==> config.mk <==
export PLATFORM = asap7
export DESIGN_NAME = bus_rr_scheduler_flat
export DESIGN_NICKNAME = d
export VERILOG_FILES = /design/src/rtl/bus_rr_scheduler_pkg.sv /design/src/rtl/bus_rr_scheduler_if.sv /design/src/rtl/bus_rr_scheduler_rr_arbiter.sv /design/src/rtl/bus_rr_scheduler.sv /design/src/flat_wrapper.sv
export SDC_FILE = /design/constraint.sdc
export NUM_CORES = 1
export LEC_CHECK = 0
export BUFFER_PORTS_ARGS = -buffer_cell BUFx2_ASAP7_75t_R
export CORE_ASPECT_RATIO = 0.6
export CORE_UTILIZATION = 30
export CORNER = TC
export DETAILED_ROUTE_END_ITERATION = 7
export GPL_TIMING_DRIVEN = 1
export HOLD_SLACK_MARGIN = 15.0
export SYNTH_ARGS = -nofsm -noshare
export SYNTH_HDL_FRONTEND = slang
export SYNTH_SLANG_ARGS = --single-unit
==> constraint.sdc <==
# times in ps, capacitances in fF
create_clock -name clk -period 280 [get_ports clk]
set_input_delay 28 -clock clk [delete_from_list [all_inputs] [get_ports clk]]
set_output_delay 28 -clock clk [all_outputs]
set_load 10 [all_outputs]
==> src/rtl/bus_rr_scheduler_pkg.sv <==
// Shared types and helpers for the bus round-robin scheduler.
//   sched_state_t : transaction phase (IDLE -> POP -> PUSH)
//   dest_of()     : extracts the 8-bit destination ID from a packet's top byte
package bus_sched_pkg;

    localparam int ID_W      = 8;
    // Widest packet dest_of() can decode; callers zero-extend into this width.
    localparam int PKT_MAX_W = 256;

    typedef enum logic [1:0] {
        IDLE,
        POP,
        PUSH
    } sched_state_t;

    // pkt_w is the real packet width; the ID is the top ID_W bits of that width.
    function automatic logic [ID_W-1:0] dest_of(input logic [PKT_MAX_W-1:0] pkt,
                                                input int                   pkt_w);
        logic [PKT_MAX_W-1:0] shifted;
        shifted = pkt >> (pkt_w - ID_W);
        return shifted[ID_W-1:0];
    endfunction

endpackage

==> src/rtl/bus_rr_scheduler_if.sv <==
// Device-side bus bundle for bus_rr_scheduler.
//   pndng  : per-device FIFO non-empty
//   D_pop  : per-device head-of-FIFO packet (first-word fall-through)
//   pop    : one-hot dequeue pulse to the granted FIFO
//   push   : destination strobe(s)
//   D_push : packet on the shared bus, valid while any push bit is high
//   drop   : packet discarded (bad destination or destination == source)
// master = scheduler side, slave = device/FIFO side.
interface bus_rr_scheduler_if #(
    parameter int drvrs   = 4,
    parameter int pckg_sz = 16
);
    logic [drvrs-1:0]              pndng;
    logic [drvrs-1:0][pckg_sz-1:0] D_pop;
    logic [drvrs-1:0]              pop;
    logic [drvrs-1:0]              push;
    logic [pckg_sz-1:0]            D_push;
    logic                          drop;

    modport master (
        input  pndng, D_pop,
        output pop, push, D_push, drop
    );

    modport slave (
        output pndng, D_pop,
        input  pop, push, D_push, drop
    );
endinterface

==> src/rtl/bus_rr_scheduler_rr_arbiter.sv <==
// Combinational rotating-priority arbiter.
//   req     : request vector
//   ptr     : index of the last winner; search starts at ptr+1 and wraps
//   gnt_idx : index of the winning requester (0 when no request)
//   any_req : at least one request present
module rr_arbiter #(
    parameter int N  = 4,
    parameter int PW = (N > 1) ? $clog2(N) : 1
) (
    input  logic [N-1:0]  req,
    input  logic [PW-1:0] ptr,
    output logic [PW-1:0] gnt_idx,
    output logic          any_req
);

    logic [PW-1:0] idx;
    logic          found;

    always_comb begin
        gnt_idx = '0;
        idx     = '0;
        found   = 1'b0;
        for (int k = 1; k <= N; k++) begin
            idx = PW'((int'(ptr) + k) % N);
            if (!found && req[idx]) begin
                gnt_idx = idx;
                found   = 1'b1;
            end
        end
    end

    assign any_req = |req;

endmodule

==> src/rtl/bus_rr_scheduler.sv <==
// Round-robin scheduler for a shared packet bus between drvrs device FIFOs.
// Grants one requester, pops its head packet, then routes it to the decoded
// destination (or all others on broadcast); one packet per 3-cycle transaction.
//   clk, reset         : clock; asynchronous active-high reset
//   bus (master)       : pndng/D_pop in, pop/push/D_push/drop out (all registered)
//   pkt_cnt, drop_cnt  : only when BUS_SCHED_STATS_EN is defined; saturating
//                        counts of delivered and dropped packets
//
// state | meaning
// IDLE  | waiting for any pndng; grants and latches the packet on the next edge
// POP   | pop pulse out; routing decode of the latched packet
// PUSH  | push/drop pulse out; returns to IDLE
module bus_rr_scheduler
    import bus_sched_pkg::*;
#(
    parameter int          drvrs     = 4,
    parameter int          pckg_sz   = 16,
    parameter logic [7:0]  broadcast = 8'hFF
) (
    input  logic                clk,
    input  logic                reset,
    bus_rr_scheduler_if.master  bus
`ifdef BUS_SCHED_STATS_EN
    ,
    output logic [31:0]         pkt_cnt,
    output logic [15:0]         drop_cnt
`endif
);

    localparam int               PW  = (drvrs > 1) ? $clog2(drvrs) : 1;
    localparam logic [drvrs-1:0] ONE = drvrs'(1);

    sched_state_t       state_q;
    logic [PW-1:0]      ptr_q;
    logic [PW-1:0]      grant_q;
    logic [pckg_sz-1:0] pkt_q;

    logic [PW-1:0]      gnt_idx;
    logic               any_req;
    logic [ID_W-1:0]    dest;
    logic [drvrs-1:0]   route;
    logic               bad_dest;

    rr_arbiter #(.N(drvrs), .PW(PW)) u_arb (
        .req     (bus.pndng),
        .ptr     (ptr_q),
        .gnt_idx (gnt_idx),
        .any_req (any_req)
    );

    assign dest = dest_of(PKT_MAX_W'(pkt_q), pckg_sz);

    // Broadcast never loops back to the source; unicast to self is a drop.
    always_comb begin
        route    = '0;
        bad_dest = 1'b0;
        if (dest == broadcast) begin
            route = ~(ONE << grant_q);
        end else if (int'(dest) < drvrs && int'(dest) != int'(grant_q)) begin
            route = ONE << dest;
        end else begin
            bad_dest = 1'b1;
        end
    end

    always_ff @(posedge clk or posedge reset) begin
        if (reset) begin
            state_q    <= IDLE;
            ptr_q      <= PW'(drvrs - 1);
            grant_q    <= '0;
            pkt_q      <= '0;
            bus.pop    <= '0;
            bus.push   <= '0;
            bus.D_push <= '0;
            bus.drop   <= 1'b0;
        end else begin
            case (state_q)
                IDLE: begin
                    if (any_req) begin
                        grant_q <= gnt_idx;
                        ptr_q   <= gnt_idx;
                        pkt_q   <= bus.D_pop[gnt_idx];
                        bus.pop <= ONE << gnt_idx;
                        state_q <= POP;
                    end
                end
                POP: begin
                    bus.pop    <= '0;
                    bus.D_push <= pkt_q;
                    bus.push   <= route;
                    bus.drop   <= bad_dest;
                    state_q    <= PUSH;
                end
                PUSH: begin
                    bus.push <= '0;
                    bus.drop <= 1'b0;
                    state_q  <= IDLE;
                end
                default: state_q <= IDLE;
            endcase
        end
    end

`ifdef BUS_SCHED_STATS_EN
    // push/drop are only ever non-zero while in PUSH.
    always_ff @(posedge clk or posedge reset) begin
        if (reset) begin
            pkt_cnt  <= '0;
            drop_cnt <= '0;
        end else begin
            if (|bus.push && pkt_cnt != '1) begin
                pkt_cnt <= pkt_cnt + 32'd1;
            end
            if (bus.drop && drop_cnt != '1) begin
                drop_cnt <= drop_cnt + 16'd1;
            end
        end
    end
`endif

endmodule
==> src/flat_wrapper.sv <==
// flat-port wrapper written by rule: the top's interface ports become plain ports
module bus_rr_scheduler_flat import bus_sched_pkg::*;
#(
    parameter int          drvrs     = 4,
    parameter int          pckg_sz   = 16,
    parameter logic [7:0]  broadcast = 8'hFF
)
  (clk, reset, bus_pndng, bus_D_pop, bus_pop, bus_push, bus_D_push, bus_drop);
  bus_rr_scheduler_if #(.drvrs(drvrs), .pckg_sz(pckg_sz)) bus_i ();
  input  logic clk;
  input  logic reset;
  input wire logic [$bits(bus_i.pndng)-1:0] bus_pndng;
  input wire logic [$bits(bus_i.D_pop)-1:0] bus_D_pop;
  output wire logic [$bits(bus_i.pop)-1:0] bus_pop;
  output wire logic [$bits(bus_i.push)-1:0] bus_push;
  output wire logic [$bits(bus_i.D_push)-1:0] bus_D_push;
  output wire logic [$bits(bus_i.drop)-1:0] bus_drop;
  assign bus_i.pndng = bus_pndng;
  assign bus_i.D_pop = bus_D_pop;
  assign bus_pop = bus_i.pop;
  assign bus_push = bus_i.push;
  assign bus_D_push = bus_i.D_push;
  assign bus_drop = bus_i.drop;
  bus_rr_scheduler #(.drvrs(drvrs), .pckg_sz(pckg_sz), .broadcast(broadcast)) u_core (.clk(clk), .reset(reset), .bus(bus_i));
endmodule
==> metrics.md, run 1 <==
| Metric | Value |
|---|---|
| Area leader, netlist | `DFFASRHQNx1` |
| R2R depth | `6` |
| DRT antenna net count | `0` |
| Max clock buf depth | `2` |
| Synth area leaders | `DFFASRHQNx1 43%, OA31x2 9.0%, AND3x1 7.6%` |
| Share of layout cells above drive strength 1 | `a little under half` |
| Largest net degree at the start of global routing | `22` |
| Critical Path RT | `~320 ps` |
| Synth top area share | `43.2%` |
| HP Class | `input pin to flip-flop` |
| H-tree depth | `2` |
| Rows | `33` |
| HPWL after DPL | `823 µm` |
| Clock Latency Late Sink | `about 57 ps` |
| Detailed Routing Iterations Pass 1 | `3` |
| GP Congestion | `around 0.54` |
| Capture point of the worst reg-to-reg path | `u_core.pkt_q[1]` |
| Clock net sink count | `47` |
| First-pass GRT wire length | `roughly 1.7 mm` |
| Buf/Inv on CP | `2` |
| Grt ovf | `0` |
| # IOs | `between 90 and 100` |
| Startpoint types | `flip-flop` |
| Yosys reg bits | `47` |
| CP arrival | `~310 ps` |
| Internal power | `between 0.7 and 0.8 mW` |
| Combinational share of power | `about 62%` |
| Via density per instance | `around 6.3` |
| Most frequent cells in the layout | `143 x BUFx2, 47 x DFFASRHQNx1, 47 x TIEHIx1, 38 x INVx1, 36 x AND3x1` |
| Core box area | `between 100 and 150 µm²` |
| RSZ-0062 raised after global routing | `no` |
| Avg Inst Size Synth | `approximately 0.15 µm²` |
| Die X | `around 17 µm` |
| Drt drc | `0` |
| Crit end category | `flip-flop` |
| RR Startpoint | `u_core.ptr_q[1]` |
| Die height | `11.1 µm` |
| Cell variety after synth | `29` |
| Nets | `~550` |
| Cts bufs inserted | `5` |
| Worst Hold Endpoint | `u_core.pkt_q[12]` |
| PortBufs | `94` |
| Gr usage total | `under 10%` |
| Clock network fraction of total power | `under 10%` |
| Most common cell after layout, fill and taps aside | `BUFx2` |
| Max IR drop VDD | `approximately 6100 µV` |
| Starting density of the core | `30.7%` |
| Layout area overhead | `37.1%` |
| Post-Syn Instances | `279` |
| Reg2reg setup slack | `between 7 and 8 ps` |
| Tcrit/Tclk final | `between 90% and 100%` |
| WS Path Type | `flip-flop to flip-flop` |
| Final Slew Violations | `0` |
| Iteration-0 DRC count of the detailed router | `between 90 and 100` |
| Share of flip-flops with an asynchronous set or reset | `100%` |
| CP max stage cell | `DFFASRHQNx1` |
| Antenna Cells | `0` |
| Vias in the first global route | `between 3k and 4k` |
| Clock transition at path regs | `approximately 26 ps` |
| Hold path start | `bus_D_pop[60]` |
| Crit-path max cell delay | `approximately 80 ps` |
| PD cells | `23,900 nW/µm²` |
| Clock Tree Root | `BUFx4` |
| Post-CTS sizing | `0` |
| Leak | `roughly 37 nW` |
| Sequential share of power | `between 30 and 40%` |
| Setup Skew | `about 3.7 ps` |
| Final hold violations | `0` |
| Slew HR | `71.1%` |
| Vias | `3,433` |
| Top_reg_cell synth | `DFFASRHQNx1` |
| CP max FO | `14` |
| Routed len/inst | `1.97 µm` |
| Setup_tns | `0 ps` |
| Top delay family on crit path | `compound AO/OA/AOI/OAI gates` |
| Synthesized cell area | `a little over 40 µm²` |
| TritonCTS clock tree | `built` |
| Hold depth | `3` |
| Post-CTS Setup Bufs | `0` |
| # fillers | `704` |
| Post-synthesis sequential area ratio | `43.2%` |
| Outcome | `finished, final reports clean` |
| P_sw | `roughly 0.62 mW` |
| WHS | `16.3 ps` |
| Final worst path period need | `between 200 and 300 ps` |
| Setup violators final | `0` |
| Synth warnings | `1` |
| # Max-Cap Violations | `0` |
| Worst Tran Pin Value | `92.5 ps` |
| CP Cell Sequence | `INVx2 > AO221x1 > AO21x1 > BUFx6f > AND3x1 > OA31x2` |
| Fmax | `around 3700 MHz` |
| Switch share | `approximately 46%` |
| Total wire length | `1.07 mm` |
| Die ar. | `190 µm²` |
[worst reg2reg max path, delay by kind of cell (launching register included)]
family / cells / stage delay (ps)
AND/OR/NAND/NOR: 1 / 34
AO/OA/AOI/OAI: 3 / 89
buffers and inverters: 2 / 52
flip-flops: 1 / 80
[flip-flops by register name, indices dropped and copies added, names as in the netlist]
name,flops
u_core.bus.D_push,16
u_core.pkt_q,16
u_core.bus.pop,4
u_core.bus.push,4
u_core.grant_q,2
u_core.ptr_q,2
u_core.state_q,2
u_core.bus.drop,1
[synth_stat cells (3+ instances only)]
cell         instances
AO32x1               8
BUFx3                6
NAND2x1             35
OA211x2              3
BUFx2                9
INVx1               40
AND2x2               5
AND3x1              36
OA31x2              17
AO21x1               8
DFFASRHQNx1         47
AO221x1             20
AOI21x1              5
OA21x2              18
[final cells by class]
type / instances / area (µm²) / share of cell area (%)
clock buffers: 6 / 0.583 / 1.03
well taps: 66 / 1.92 / 3.40
multi-input cells: 173 / 20.1 / 35.6
repair buffers: 161 / 12.2 / 21.6
inverters: 41 / 1.84 / 3.25
flip-flops and latches: 47 / 17.8 / 31.5
tie cells: 47 / 2.06 / 3.63
[metrics by stage]
step	total power, mW	setup WS [ps]	std cells	utilization (%)	area, µm²
after floorplan	1.10	6.90	325	-	43.3
after global placement	1.25	15.5	487	39.1	52.5
after detailed placement	1.25	15.5	487	39.1	52.5
after CTS	1.36	11.1	536	41.9	56.2
after global routing	1.40	1.05	541	42.2	56.6
final	1.35	7.60	541	42.2	56.6
[how the worst max path moves through the flow]
| stage | startpoint | to | depth (start not counted) |
|---|---|---|---|
| floorplan | u_core.ptr_q[1] | u_core.pkt_q[8] | 6 |
| global placement | u_core.ptr_q[0] | u_core.pkt_q[7] | 5 |
| detailed placement | u_core.ptr_q[1] | u_core.pkt_q[0] | 5 |
| CTS | u_core.ptr_q[1] | u_core.pkt_q[13] | 6 |
| global route | u_core.ptr_q[1] | u_core.pkt_q[13] | 6 |
| finish | u_core.ptr_q[1] | u_core.pkt_q[1] | 6 |
[power groups by stage]
stage	Clock (mW)	Combinational, mW	Sequential, mW
detailed placement	0	0.833	0.421
CTS	0.0971	0.844	0.415
global route	0.103	0.878	0.422
floorplan	0	0.694	0.407
global placement	0	0.825	0.421
finish	0.0951	0.841	0.415
[routing by layer]
metal,GRT usage (%),wire (µm),up-vias
M1,-,-,1330
M2,17.7,493,1817
M3,11.9,440,228
M4,2.48,90,58
M5,1.84,42,0
M6,0,0,0
M7,0,0,-
[kinds of logic (layout without fill, tap and decap cells)]
group                  count (synthesis)  in the layout  share of synthesized area [%]
AND/OR/NAND/NOR                       86             86                           19.0
AO/OA/AOI/OAI                         84             84                           28.6
buffers and inverters                 58            208                           7.95
flip-flops                            47             47                           43.2
XOR/XNOR                               3              3                           1.17
other                                  1             47                          0.106
[timing repair]
action                                  4_1_cts  5_1_grt
hold buffers                                 43        5
endpoints found under the setup margin        0        0
endpoints found under the hold margin        33        5
Note: power is estimated with default switching activity, not from simulation.
==> run 2: changes to the inputs <==
--- a/config.mk
+++ b/config.mk
@@ -7,6 +7,7 @@
 export LEC_CHECK = 0
 export BUFFER_PORTS_ARGS = -buffer_cell BUFx2_ASAP7_75t_R
 export CORE_ASPECT_RATIO = 0.6
+export CORE_MARGIN = 1
 export CORE_UTILIZATION = 30
 export CORNER = TC
 export DETAILED_ROUTE_END_ITERATION = 7
==> constraint.sdc (replaced) <==
# times in ps, capacitances in fF
create_clock -name clk -period 280 [get_ports clk]
set_input_delay 56 -clock clk [delete_from_list [all_inputs] [get_ports clk]]
set_output_delay 56 -clock clk [all_outputs]
set_load 10 [all_outputs]
==> metrics.md, run 2 (same netlist as run 1, synthesis figures left out) <==
| Metric | Value |
|---|---|
| Via density per instance | `6.65 (+4.9%)` |
| Layout area overhead | `31.7%` |
| Crit end category | `flip-flop` |
| # IOs | `95 (unchanged)` |
| WL M2 | `468 µm (-5.1%)` |
| Outcome | `finished, final reports clean` |
| HP Class | `input pin to async pin` |
| Util after Layout | `40.5% (-1.7 points)` |
| GP Congestion | `0.545 (+0.59%)` |
| Cts bufs inserted | `5 (unchanged)` |
| RSZ-0062 raised after global routing | `no` |
| Setup violators final | `0 (unchanged)` |
| Placed Cells | `494 (+1.4%)` |
| Slew HR | `68.4% (-2.7 points)` |
| Worst Tran Pin Value | `101 ps (+8.58 ps)` |
| M3 wire len | `430 µm (-2.3%)` |
| Most frequent cells in the layout | `96 x BUFx2, 47 x DFFASRHQNx1, 47 x TIEHIx1, 38 x INVx1, 36 x AND3x1` |
| Share of layout cells above drive strength 1 | `42.0% (-4.1 points)` |
| Max IR drop VDD | `6940 µV (+14%)` |
| Tcrit/Tclk final | `96.3% (-1.0 points)` |
| Worst setup margin | `10.5 ps (+2.89 ps)` |
| Clock Latency Late Sink | `58 ps (about the same)` |
| Core box area | `134 µm² (unchanged)` |
| Routed len/inst | `2.10 µm (+6.7%)` |
| Antenna Cells | `0 (unchanged)` |
| Grt ovf | `0 (unchanged)` |
| Total wire length | `1.06 mm (-0.56%)` |
| Top flop regs | `u_core.bus.D_push: 16 flops, u_core.pkt_q: 16 flops` |
| Final Slew Violations | `0 (unchanged)` |
| Leak | `35.7 nW (-4.1%)` |
| Die ar. | `190 µm² (unchanged)` |
| Die height | `11.1 µm (unchanged)` |
| Most common cell after layout, fill and taps aside | `BUFx2` |
| Wire length on M4 | `112 µm (+24%)` |
| DRT antenna net count | `0 (unchanged)` |
| RR Startpoint | `u_core.ptr_q[0]` |
| Clock net sink count | `47 (unchanged)` |
| R2R depth | `6 (unchanged)` |
| Startpoint types | `flip-flop` |
| Detailed Routing Iterations Pass 1 | `4 (+1)` |
| Vias | `3,354 (-2.3%)` |
| Iteration-0 DRC count of the detailed router | `96 (+4.3%)` |
| TritonCTS clock tree | `built` |
| First-pass GRT wire length | `1.63 mm (-2.7%)` |
| Critical Path RT | `321 ps (about the same)` |
| Vias in the first global route | `3,104 (-4.8%)` |
| Starting density of the core | `30.7% (unchanged)` |
| Setup Skew | `3.19 ps (-0.511 ps)` |
| CP arrival | `310 ps (-2 ps)` |
| Max clock buf depth | `2 (unchanged)` |
| CP max FO | `10 (-4)` |
| # Max-Cap Violations | `0 (unchanged)` |
| Layout Cells excl Fill | `504 (-6.8%)` |
| WS Path Type | `flip-flop to flip-flop` |
| Post-Place Worst Slack | `-1.39 ps (-16.8 ps)` |
| Die X | `17.1 µm (unchanged)` |
| PortBufs | `94 (unchanged)` |
| Final hold violations | `0 (unchanged)` |
| Capture point of the worst reg-to-reg path | `u_core.pkt_q[13]` |
| PD cells | `25,400 nW/µm² (+6.4%)` |
| Setup_tns | `0 ps (unchanged)` |
| Drt drc | `0 (unchanged)` |
| H-tree depth | `2 (unchanged)` |
| Largest net degree at the start of global routing | `23 (+4.5%)` |
| # fillers | `717 (+1.8%)` |
| Clock transition at path regs | `24 ps (-2 ps)` |
| Nets | `509 (-6.8%)` |
| Gr usage total | `6.78% (-0.13 points)` |
| HPWL after DPL | `866 µm (+5.3%)` |
| Reg2reg setup slack | `10 ps (+3 ps)` |
| Final worst path period need | `270 ps (-2.89 ps)` |
| Rows | `33 (unchanged)` |
| Fmax | `3710 MHz (+1.1%)` |
| Clock Tree Root | `BUFx4` |
==> run 2: cell types whose count changed in the layout (fill, tap and decap cells not counted), sizes merged <==
cell	before	now
BUF	167	130
==> run 2: worst max-delay path by stage <==
stage                          from  cells after the start                to
floorplan           u_core.ptr_q[1]                      6   u_core.pkt_q[8]
finish              u_core.ptr_q[0]                      6  u_core.pkt_q[13]
detailed placement     bus_pndng[2]                      7  u_core.pkt_q[13]
CTS                 u_core.ptr_q[1]                      6  u_core.pkt_q[13]
global route        u_core.ptr_q[0]                      6  u_core.pkt_q[13]
global placement       bus_pndng[2]                      7   u_core.pkt_q[9]
==> run 2: area by class of cell <==
| type | instances | area, µm² | area share [%] |
|---|---|---|---|
| tap | 66 | 1.92 | 3.54 |
| clock buffer | 6 | 0.583 | 1.07 |
| multi-input combinational | 173 | 20.1 | 37.1 |
| inverter | 41 | 1.84 | 3.38 |
| timing repair buffer | 124 | 9.99 | 18.4 |
| tie | 47 | 2.06 | 3.78 |
| sequential | 47 | 17.8 | 32.8 |
==> run 2: stage by stage <==
step / hold WS [ps] / power (mW) / cell area [µm²]
floorplan: 69.5 / 1.10 / 43.3
global placement: 68.8 / 1.28 / 53.4
detailed placement: 69.1 / 1.28 / 53.4
CTS: 30.4 / 1.38 / 54.2
global route: 28.9 / 1.43 / 54.4
finish: 30.1 / 1.38 / 54.4
==> run 2: what timing repair did <==
item,CTS,global route
pin swaps,0,1
endpoints found under the hold margin,2,0
setup endpoints to repair,2,12
hold buffers,1,0
setup buffers,1,2
gates resized for setup,0,2
==> run 2: power by group <==
group / total, mW / internal (mW) / switching [mW]
logic: 0.873 / 0.380 / 0.494
clock network: 0.0948 / 0.0362 / 0.0587
registers: 0.413 / 0.334 / 0.0793
total: 1.38 / 0.749 / 0.632
==> run 2: worst max-delay path, cell delays in order (launching register included) <==
cell	delay, ps
DFFASRHQNx1	83
AND2x2	39
OA31x2	26
AOI21x1	19
BUFx6f	25
AO221x1	31
OA31x2	28
==> run 2: layer usage <==
metal  vias to the layer above  share of wire (%)  global-route usage (%)
M1                        1257                  -                       -
M2                        1823                 44                    17.0
M3                         218                 41                    11.4
M4                          56                 11                    2.93
M5                           0                4.5                    2.16
M6                           0                  0                       0
M7                           -                  0                       0
==> run 3: changes to the inputs <==
--- a/config.mk
+++ b/config.mk
@@ -13,6 +13,8 @@
 export DETAILED_ROUTE_END_ITERATION = 7
 export GPL_TIMING_DRIVEN = 1
 export HOLD_SLACK_MARGIN = 15.0
+export RECOVER_POWER = 50
+export SETUP_SLACK_MARGIN = 15.0
 export SYNTH_ARGS = -nofsm -noshare
 export SYNTH_HDL_FRONTEND = slang
 export SYNTH_SLANG_ARGS = --single-unit
==> metrics.md, run 3 (same netlist as run 1, synthesis figures left out) <==
| Metric | Value |
|---|---|
| Crit-path max cell delay | `84 ps (about the same)` |
| Reg2reg setup slack | `8 ps (-3 ps)` |
| Outcome | `finished, final reports clean` |
| Leak | `35.6 nW (-0.20%)` |
| Worst Tran Pin Value | `216 ps (+115 ps)` |
| Vias | `3,305 (-1.5%)` |
| R2R depth | `6 (unchanged)` |
| Final Slew Violations | `0 (unchanged)` |
| Clock Latency Late Sink | `58 ps (about the same)` |
| Worst setup margin | `7.52 ps (-2.97 ps)` |
| First-pass GRT wire length | `1.60 mm (-1.6%)` |
| Setup Skew | `3.79 ps (+0.600 ps)` |
| Largest net degree at the start of global routing | `26 (+13%)` |
| CP Cell Sequence | `AND2x2 > OA31x2 > AOI21x1 > BUFx6f > AO221x1 > OA31x2` |
| Total wire length | `1.06 mm (-0.28%)` |
| Critical Path RT | `323 ps (+2 ps)` |
| Cell Area, Placed | `53.2 µm² (-0.38%)` |
| Nets | `504 (-0.98%)` |
| Starting density of the core | `30.7% (unchanged)` |
| GP Congestion | `0.549 (+0.79%)` |
| # IOs | `95 (unchanged)` |
| WHS | `30.9 ps (+0.752 ps)` |
| PortBufs | `94 (unchanged)` |
| RR Startpoint | `u_core.ptr_q[0]` |
| Share of layout cells above drive strength 1 | `41.1% (-0.86 points)` |
| Worst Hold Endpoint | `u_core.pkt_q[0]` |
| TritonCTS clock tree | `built` |
| Tcrit/Tclk final | `97.3% (+1.1 points)` |
| CP arrival | `315 ps (+5 ps)` |
| Grt ovf | `0 (unchanged)` |
| Final hold violations | `0 (unchanged)` |
| Detailed Routing Iterations Pass 1 | `3 (-1)` |
| Die height | `11.1 µm (unchanged)` |
| Vias in the first global route | `2,951 (-4.9%)` |
| Final worst path period need | `272 ps (+2.97 ps)` |
| Hold path start | `bus_D_pop[0]` |
| Slew HR | `32.4% (-36 points)` |
| HP Class | `input pin to flip-flop` |
| H-tree depth | `2 (unchanged)` |
| Util after Layout | `40.4% (-0.065 points)` |
| Die X | `17.1 µm (unchanged)` |
| Iteration-0 DRC count of the detailed router | `110 (+15%)` |
| Core box area | `134 µm² (unchanged)` |
| Post-Place Worst Slack | `-1.70 ps (-0.315 ps)` |
| Die ar. | `190 µm² (unchanged)` |
| Clock net sink count | `47 (unchanged)` |
| Gr usage total | `6.74% (-0.043 points)` |
| Layout area overhead | `31.5%` |
| PD cells | `25,900 nW/µm² (+1.8%)` |
| HPWL after DPL | `833 µm (-3.9%)` |
| Clock Tree Root | `BUFx4` |
| Via density per instance | `6.60 (-0.87%)` |
| CP max stage cell | `DFFASRHQNx1` |
| Top flop regs | `u_core.bus.D_push: 16 flops, u_core.pkt_q: 16 flops` |
| Max IR drop VDD | `5840 µV (-16%)` |
| Crit end category | `flip-flop` |
| RSZ-0062 raised after global routing | `yes` |
| Most frequent CP cell | `OA31x2` |
| Capture point of the worst reg-to-reg path | `u_core.pkt_q[12]` |
| Routed len/inst | `2.11 µm (+0.31%)` |
| WS Path Type | `flip-flop to flip-flop` |
| Most common cell after layout, fill and taps aside | `BUFx2` |
| Clock transition at path regs | `27 ps (+4 ps)` |
| Setup violators final | `0 (unchanged)` |
| Setup_tns | `0 ps (unchanged)` |
| Cts bufs inserted | `5 (unchanged)` |
| DRT antenna net count | `0 (unchanged)` |
| # Max-Cap Violations | `0 (unchanged)` |
| Most frequent cells in the layout | `98 x BUFx2, 47 x DFFASRHQNx1, 47 x TIEHIx1, 40 x INVx1, 36 x AND3x1` |
| Fmax | `3670 MHz (-1.1%)` |
| Hold depth | `3` |
| Max clock buf depth | `2 (unchanged)` |
| Rows | `33 (unchanged)` |
| CP max FO | `11 (+1)` |
| Startpoint types | `flip-flop` |
| Design area | `54.3 µm² (-0.16%)` |
| Antenna Cells | `0 (unchanged)` |
| Drt drc | `0 (unchanged)` |
run 3: worst max-delay path, delay by kind of cell, from the launching register on:
family	cells	cell delay, ps
compound gates	4	105
buf+inv	1	25
flops	1	84
simple gates	1	37
run 3: cell type report:
class,count,area (µm²)
Tie cell,47,2.06
Fill cell,670,80.0
Multi-Input combinational cell,173,20.1
Timing Repair Buffer,119,9.58
Sequential cell,47,17.8
Tap cell,66,1.92
Inverter,41,1.81
Clock buffer,8,0.933
run 3: repair_timing:
| action | CTS | global route |
|---|---|---|
| endpoints found under the setup margin | 16 | 15 |
| hold buffers | 0 | 0 |
| resized for setup | 2 | 0 |
| pin swaps | 3 | 2 |
| setup buffers | 0 | 2 |
run 3: worst max path at each step:
stage / slack [ps] / from / cells after the start / endpoint
after detailed placement: -2 / bus_pndng[0] / 7 / u_core.pkt_q[13]
after floorplan: 8 / u_core.ptr_q[1] / 6 / u_core.pkt_q[3]
after global placement: -1 / bus_pndng[0] / 7 / u_core.pkt_q[13]
after global routing: 2 / u_core.ptr_q[1] / 7 / u_core.pkt_q[13]
final: 8 / u_core.ptr_q[0] / 6 / u_core.pkt_q[12]
after CTS: 9 / u_core.ptr_q[0] / 6 / u_core.pkt_q[12]
run 3: stage by stage:
| stage | total power, mW | std cells |
|---|---|---|
| finish | 1.40 | 501 |
| global route | 1.45 | 501 |
| CTS | 1.40 | 499 |
| detailed placement | 1.28 | 491 |
| global placement | 1.27 | 491 |
| floorplan | 1.11 | 325 |
run 3: power by group:
part	leakage, nW	internal, mW	total [mW]	switching [mW]
Combinational	26.0	0.373	0.867	0.493
Sequential	8.42	0.334	0.412	0.0786
Clock	1.14	0.0598	0.124	0.0646
Total	35.6	0.767	1.40	0.637
run 3: per-layer routing:
layer	up-vias	global-route usage, %	wire [µm]
M7	-	0	0
M3	213	10.9	425
M4	58	2.91	107
M1	1248	-	-
M6	0	0	0
M5	0	2.12	47
M2	1786	17.4	477
